## config.mk

```make
export PLATFORM = asap7
export DESIGN_NAME = us_delay_arbiter
export DESIGN_NICKNAME = d
export VERILOG_FILES = /design/src/rtl/us_delay_arbiter.sv
export SDC_FILE = /design/constraint.sdc
export NUM_CORES = 1
export LEC_CHECK = 0
export ABC_AREA = 0
export BUFFER_PORTS_ARGS = -buffer_cell BUFx3_ASAP7_75t_R
export CORE_UTILIZATION = 55
export CORNER = WC
export CTS_CLUSTER_SIZE = 25
export DETAILED_ROUTE_END_ITERATION = 6
export PLACE_DENSITY = 0.84
export RECOVER_POWER = 100
export REMOVE_ABC_BUFFERS = 1
export SKIP_LAST_GASP = 1
export SLEW_MARGIN = 20
export SYNTH_ARGS = -nofsm -noshare
export SYNTH_HDL_FRONTEND = slang
export SYNTH_SLANG_ARGS = --single-unit
```

## constraint.sdc

```tcl
# times in ps, capacitances in fF
create_clock -name clk -period 875 [get_ports clk]
set_input_delay 131.25 -clock clk [delete_from_list [all_inputs] [get_ports clk]]
set_output_delay 131.25 -clock clk [all_outputs]
set_load 1 [all_outputs]
```

## src/rtl/us_delay_arbiter.sv

```systemverilog
// us_delay_arbiter: round-robin share of one us down-counter among N_REQ requesters.
// Ports: clk, rst_n, clk_1MHz, req, dly_us -> grant, done, busy, cur_cnt. Option: US_ARB_ABORT_EN.
module us_delay_arbiter #(
  parameter int N_REQ = 4,
  parameter int DLY_W = 16
) (
  input  logic                   clk,
  input  logic                   rst_n,
  input  logic                   clk_1MHz,
  input  logic [N_REQ-1:0]       req,
  input  logic [N_REQ*DLY_W-1:0] dly_us,
  output logic [N_REQ-1:0]       grant,
  output logic [N_REQ-1:0]       done,
  output logic                   busy,
  output logic [DLY_W-1:0]       cur_cnt
);

  localparam int PW = (N_REQ > 1) ? $clog2(N_REQ) : 1;

  localparam logic [1:0] IDLE  = 2'd0;
  localparam logic [1:0] COUNT = 2'd1;
  localparam logic [1:0] DONE  = 2'd2;

  logic [1:0]       state;
  logic [PW-1:0]    rr_ptr;
  logic [PW-1:0]    w_q;
  logic [N_REQ-1:0] served;
  logic [DLY_W-1:0] cnt;
  logic             clk_1MHz_d;

  logic             tick;
  logic             abort;
  logic [N_REQ-1:0] elig;
  logic             found;
  logic [PW-1:0]    win;
  logic [PW:0]      idx;
  logic [N_REQ-1:0] win_oh;
  logic [DLY_W-1:0] win_dly;
  logic [PW-1:0]    w_next;

  assign tick    = clk_1MHz & ~clk_1MHz_d;
  assign elig    = req & ~served;
  assign busy    = (state != IDLE);
  assign cur_cnt = cnt;

`ifdef US_ARB_ABORT_EN
  assign abort = (state == COUNT) & ~req[w_q];
`else
  assign abort = 1'b0;
`endif

  // Rotating priority search starting at rr_ptr.
  always_comb begin
    found = 1'b0;
    win   = '0;
    idx   = '0;
    for (int k = 0; k < N_REQ; k++) begin
      idx = {1'b0, rr_ptr} + (PW+1)'(k);
      if (idx >= (PW+1)'(N_REQ))
        idx = idx - (PW+1)'(N_REQ);
      if (!found && elig[idx[PW-1:0]]) begin
        found = 1'b1;
        win   = idx[PW-1:0];
      end
    end
  end

  always_comb begin
    win_oh      = '0;
    win_oh[win] = 1'b1;
  end

  assign win_dly = dly_us[int'(win)*DLY_W +: DLY_W];
  assign w_next  = (w_q == PW'(N_REQ-1)) ? '0 : w_q + 1'b1;

  always_ff @(posedge clk or negedge rst_n) begin
    if (!rst_n) begin
      state      <= IDLE;
      rr_ptr     <= '0;
      w_q        <= '0;
      served     <= '0;
      cnt        <= '0;
      clk_1MHz_d <= 1'b0;
      grant      <= '0;
      done       <= '0;
    end else begin
      clk_1MHz_d <= clk_1MHz;
      served     <= served & req;
      done       <= '0;
      unique case (state)
        IDLE: begin
          if (found) begin
            grant <= win_oh;
            w_q   <= win;
            cnt   <= win_dly;
            if (win_dly == '0) begin
              state <= DONE;
              done  <= win_oh;
            end else begin
              state <= COUNT;
            end
          end
        end
        COUNT: begin
          // An abort wins over a terminal tick in the same cycle.
          if (abort) begin
            grant  <= '0;
            cnt    <= '0;
            state  <= IDLE;
            rr_ptr <= w_next;
          end else if (tick) begin
            if (cnt > DLY_W'(1)) begin
              cnt <= cnt - 1'b1;
            end else begin
              cnt   <= '0;
              state <= DONE;
              done  <= grant;
            end
          end
        end
        DONE: begin
          grant  <= '0;
          state  <= IDLE;
          served <= (served & req) | grant;
          rr_ptr <= w_next;
        end
        default: begin
          grant <= '0;
          state <= IDLE;
        end
      endcase
    end
  end

endmodule

```

==> results of run 1 <==
-- through the flow --
stage          hold slack (ps)  setup WS [ps]  std cells  util (%)
2_1_floorplan             84.4            186        322         -
3_3_place_gp              89.6            213        483      68.0
3_5_place_dp              88.8            202        483      68.0
4_1_cts                   39.7            242        491      69.0
5_1_grt                   37.0            138        491      68.2
6_report                  43.0            159        491      68.2
-- cells in the final DEF, fill, tap and decap left out, types with 2 or more instances in the layout --
cell type / instances
DFFASRHQNx1: 35
AO211x2: 12
BUFx3: 68
NOR2x1: 4
AO32x1: 19
AND2x2: 24
AO221x1: 2
OA211x2: 13
AO22x1: 7
NAND2x1: 15
AOI22x1: 4
AND4x1: 5
AND3x1: 18
OR2x2: 2
OAI21x1: 14
AND5x1: 4
TIEHIx1: 35
OAI22x1: 9
INVx1: 37
AO21x1: 43
BUFx2: 33
OA21x2: 5
AOI21x1: 7
-- power by group --
group          switching [mW]  leakage [nW]  internal (mW)
clock network          0.0139          11.8        0.00938
logic                  0.0223           468         0.0262
registers             0.00776          74.7         0.0366
total                  0.0439           555         0.0722
-- cell families after synthesis --
kind of cell / after synthesis / synth area share [%]
AOI/OAI and AO/OA: 137 / 39.7
and+or+nand+nor: 77 / 17.8
buffers and inverters: 70 / 10.4
DFF: 35 / 31.6
xor gates and xnor gates: 1 / 0.382
other: 1 / 0.104
-- sequential cells by signal, summed over array words and instances (netlist names) --
register    flops
w_q             2
grant           4
done            4
cur_cnt        16
state           2
rr_ptr          2
served          4
clk_1MHz_d      1
-- final cells by class --
class / instances / area (um2)
Timing Repair Buffer: 97 / 8.14
Tap cell: 64 / 1.87
Sequential cell: 35 / 13.3
Clock inverter: 2 / 0.175
Inverter: 37 / 1.62
Fill cell: 427 / 23.9
Clock buffer: 6 / 0.569
Tie cell: 35 / 1.53
Multi-Input combinational cell: 215 / 24.1
-- cell usage after synthesis (2+ instances only) --
cell / n
AO21x1: 43
INVx1: 37
DFFASRHQNx1: 35
AND2x2: 24
AO32x1: 19
BUFx2: 19
AND3x1: 18
NAND2x1: 15
OAI21x1: 14
OA211x2: 13
AO211x2: 12
BUFx3: 11
OAI22x1: 9
AO22x1: 7
AOI21x1: 7
OA21x2: 5
AND4x1: 4
AOI22x1: 4
NOR2x1: 4
AND5x1: 3
AO221x1: 2
BUFx4f: 2
OR2x2: 2
-- path summary, 6_finish.rpt --
| kind | depth (start not counted) | from | to | slack (ps) |
|---|---|---|---|---|
| min in group asynchronous | 1 | rst_n | cur_cnt[3] | 84 |
| min | 1 | clk_1MHz | clk_1MHz_d | 43 |
| max in group asynchronous | 1 | rst_n | grant[3] | 728 |
| min reg2reg | 1 | w_q[1] | w_q[1] | 91 |
| max reg2reg | 6 | state[0] | cur_cnt[14] | 159 |
| max | 6 | state[0] | cur_cnt[14] | 159 |
-- routing by layer --
layer / vias to the layer above / GRT usage [%] / wire, um
M7: - / 0 / 0
M6: 0 / 0 / 0
M5: 0 / 3.17 / 46
M4: 44 / 4.30 / 151
M3: 302 / 18.1 / 415
M2: 1816 / 24.8 / 338
M1: 1334 / - / -
-- worst max-delay path, delay by kind of cell, from the launching register on --
kind / cells / cell delay [ps]
AOI/OAI and AO/OA: 3 / 329
buffers and inverters: 2 / 135
and+or+nand+nor: 1 / 64
DFF: 1 / 153
==> impl_metrics.csv, run 1 <==
group,metric,value,unit
timing,fin_crit_sh,81.8,%
cts,htree_levels,2,
logic_synthesis,yosys_warnings,1,
global_route,grt_max_degree,36,
logic_synthesis,async_flop_share,100,%
flow_run,drv_cap,0,
timing,finClkSkew,9.73,ps
logic_synthesis,syn_avg_cell_area,0.131,um2
power,p_total,0.117,mW
logic_synthesis,synth.cell_area,41.9,um2
outcome,outcome,"complete, but fails checks",
logic_synthesis,synthesis.instances,321,
cts,clock_sinks,35,
cts,hold_buffers,0,
floorplanning,io_pins,96,
drt,first_pass_iters,4,
critical_path,worstPathMaxFanout,31,
drt,avgRoutedWirePerCell,1.94,um
layout,diodes,0,
logic_synthesis,ys_types,35,
place,hpwl,767,um
logic_synthesis,synth_seq_cells,35,
critical_path,arrival,769,ps
timing,fin_tns_setup,0,ps
logic_synthesis,yosysTopAreaCell,"DFFASRHQNx1",
power,peakVddDrop,0.935,mV
drt,drt_iter0_drc,116,
global_route,gr-usage-all-layers,10.2,%
power,p_per_area,2280,nW/um2
drt,wl,951,um
floorplanning,rows,32,
timing,max_freq,1.40,GHz
worst_hold_path,hold_class,"in -> reg",
cts,cts-root-buf,"BUFx2",
timing,worst_pin_slew,418,ps
floorplanning,die_w,10.7,um
critical_path,critical-path-max-stage-delay,217,ps
timing,drv_slew,32,
cts,ctsResizeCount,0,
drt,ant_nets,0,
layout,area_delta_synth_final,22.2,%
floorplanning,coreArea,75.1,um2
cts,cts_buffer_depth,2,
cts,worstSkewPairLatency,81,ps
global_route,grt_pass1_vias,3232,
critical_path,critPathKind,"reg -> reg",
global_route,globalRouteOverflowTotal,0,
place,postPlaceCellArea,51.1,um2
critical_path,required,929,ps
floorplanning,die_h,10.7,um
power,p_leak,555,nW
drt,remaining_drc_errors,0,
logic_synthesis,ys.flop_type,"DFFASRHQNx1",
critical_path,crit_path_cell_trace,"INVx1, NAND2x1, INVx1, AO21x1, OA21x2, AO21x1",
critical_path,endpoint_kind,"flop",
floorplanning,dieArea,115,um2
floorplanning,start_util,55.8,%
drt,routed_via_density,7.12,
timing,setup_violations,0,
critical_path,setup.worst_path.start_class,"flop",
logic_synthesis,yosysSeqAreaShare,31.6,%
layout,drive_gt1_share,38.9,%
drt,vias,3496,
timing,rsz0062_at_grt,"no",
critical_path,crit_slowest_cell,"AO21x1",
global_route,grt_pass1_wl,1500,um
cts,cts.clk_slew.worst_paths,59,ps
logic_synthesis,synth_area_leaders,"DFFASRHQNx1, AO21x1, AO211x2",
place,gp_congestion,0.579,
cts,cts_tree,"done",
layout,fin_nets,497,
cts,cts_setup_buffers,0,
outcome,failed_checks,"max-slew violations",
timing,final_hold_viol_count,0,
layout,final_area,51.2,um2
timing,max-slew-margin-rel,-30.7,%
logic_synthesis,synth.top_cell.area_share,31.6,%
timing,period_needed,716,ps
cts,cts_buffers,5,
place,port_buffers,95,
(Power assumes the default switching activity.)
==> run 2, diff against run 1 <==
--- a/config.mk
+++ b/config.mk
@@ -7,11 +7,11 @@
 export LEC_CHECK = 0
 export ABC_AREA = 0
 export BUFFER_PORTS_ARGS = -buffer_cell BUFx3_ASAP7_75t_R
-export CORE_UTILIZATION = 55
+export CORE_UTILIZATION = 48
 export CORNER = WC
 export CTS_CLUSTER_SIZE = 25
 export DETAILED_ROUTE_END_ITERATION = 6
-export PLACE_DENSITY = 0.84
+export PLACE_DENSITY = 0.78
 export RECOVER_POWER = 100
 export REMOVE_ABC_BUFFERS = 1
 export SKIP_LAST_GASP = 1
==> constraint.sdc (replaced) <==
# times in ps, capacitances in fF
create_clock -name clk -period 627 [get_ports clk]
set_input_delay 94.05 -clock clk [delete_from_list [all_inputs] [get_ports clk]]
set_output_delay 94.05 -clock clk [all_outputs]
set_load 1 [all_outputs]
==> impl_metrics.csv, run 2 (synthesis gave the netlist of run 1 again) <==
group,metric,value,unit
power,seqPwrFrac,37.4,%
critical_path,critical-path-max-stage-delay,124,ps
worst_hold_path,hold_class,"in -> reg",
critical_path,required,679,ps
floorplanning,die_h,11.3,um
global_route,gr-usage-all-layers,9.46,%
global_route,grt_max_degree,36,
layout,layout_common_cells,"BUFx3, BUFx2, AO21x1",
outcome,outcome,"complete, no violations",
floorplanning,rows,34,
timing,final_hold_viol_count,0,
critical_path,cpMostUsedCell,"AND4x1",
timing,setup_violations,0,
timing,max-slew-margin-rel,24.9,%
drt,ant_nets,0,
timing,max_freq,1.67,GHz
power,peakVddDrop,1.37,mV
cts,cts_buffers,5,
cts,cts_tree,"done",
timing,rsz0062_at_grt,"no",
timing,worst_pin_slew,240,ps
critical_path,crit_cells,8,
place,port_buffers,95,
floorplanning,coreArea,85.3,um2
layout,fin_nets,507,
layout,final_area,52.3,um2
power,p_per_area,3120,nW/um2
drt,avgRoutedWirePerCell,1.91,um
timing,finalWorstSetupSlack,27.1,ps
place,hpwl,788,um
power,p_comb_share,43.4,%
place,gp_congestion,0.566,
critical_path,worstPathMaxFanout,21,
place,place_ws,37.0,ps
critical_path,crit_start,"served[0]",
drt,drt_iter0_drc,48,
layout,fill_cells,510,
critical_path,r2r_start,"served[0]",
critical_path,endpoint_kind,"flop",
cts,cts-root-buf,"BUFx2",
layout,largest_reg_flops,16,
critical_path,crit_end,"done[1]",
critical_path,r2r_end,"done[1]",
drt,wl,967,um
floorplanning,dieArea,129,um2
drt,vias,3560,
critical_path,arrival,652,ps
layout,fin_util,61.3,%
timing,fin_tns_setup,0,ps
cts,htree_levels,2,
layout,area_delta_synth_final,24.6,%
power,intPower,0.102,mW
critical_path,r2r_slack,27,ps
cts,cts.clk_slew.worst_paths,53,ps
cts,clock_sinks,35,
drt,routed_via_density,7.05,
cts,cts_setup_buffers,0,
place,postPlaceCellArea,51.9,um2
floorplanning,start_util,49.2,%
global_route,grt_pass1_vias,3323,
critical_path,setup.worst_path.start_class,"flop",
cts,cts_buffer_depth,2,
critical_path,critPathBufInv,0,
floorplanning,die_w,11.3,um
critical_path,crit_path_cell_trace,"AND4x1, AO221x1, OR3x2, AO21x1, OAI22x1, AND4x1, AND5x2, AO32x1",
layout,regArea,13.3,um2
critical_path,worst-r2r-cell-count,8,
critical_path,critPathKind,"reg -> reg",
cts,worstSkewPairLatency,79,ps
global_route,grt_pass1_wl,1550,um
critical_path,crit_slowest_cell,"DFFASRHQNx1",
power,p_leak,568,nW
power,sw_frac_of_total,37.1,%
timing,fin_crit_sh,95.7,%
layout,final_common_cell,"BUFx3",
timing,drv_slew,0,
drt,remaining_drc_errors,0,
drt,first_pass_iters,4,
critical_path,critPathTopFamily,"simple AND/OR/NAND/NOR gates",
timing,finClkSkew,7.31,ps
layout,drive_gt1_share,40.7,%
layout,multi_input_area,24.3,um2
layout,diodes,0,
timing,period_needed,600,ps
floorplanning,io_pins,96,
global_route,globalRouteOverflowTotal,0,
power,clkPwrFrac,19.3,%
flow_run,drv_cap,0,
power,p_sw,0.0606,mW
run 2: area by class of cell:
class	count	share of cell area (%)
clock buffers	7	1.23
clock inverters	1	0.167
inverters	37	3.10
multi-input cells	215	46.4
flip-flops and latches	35	25.4
well taps	68	3.79
tie cells	35	2.93
repair buffers	107	17.0
run 2: worst min path at each step:
stage,cells after the start,from,slack [ps],end
floorplan,0,rst_n,66,clk_1MHz_d
global placement,1,w_q[1],88,w_q[1]
detailed placement,1,w_q[1],88,w_q[1]
CTS,1,clk_1MHz,4,clk_1MHz_d
global route,2,req[1],27,served[1]
finish,2,clk_1MHz,34,clk_1MHz_d
run 2: what timing repair did:
action                                 in CTS  in global routing
endpoints found under the hold margin       0                  1
resized for setup                           0                  0
hold buffers                                0                  1
run 2: through the flow:
step | hold WS [ps] | power [mW] | instances
after floorplan | 65.8 | 0.106 | 322
after global placement | 88.2 | 0.136 | 496
after detailed placement | 88.5 | 0.136 | 496
after CTS | 3.91 | 0.167 | 504
after global routing | 26.7 | 0.170 | 505
final | 33.7 | 0.163 | 505
run 2: routing by layer:
metal	wire (um)	global-route usage, %
M5	49	3.00
M3	432	17.0
M6	0	0
M4	155	4.08
M2	330	22.7
M7	0	0
run 2: power by group through the flow:
stage	clock, mW	sequential (mW)	combinational (mW)
global placement	0	0.0619	0.0736
floorplan	0	0.0614	0.0448
global route	0.0336	0.0619	0.0748
detailed placement	0	0.0620	0.0743
finish	0.0315	0.0610	0.0708
CTS	0.0317	0.0608	0.0743
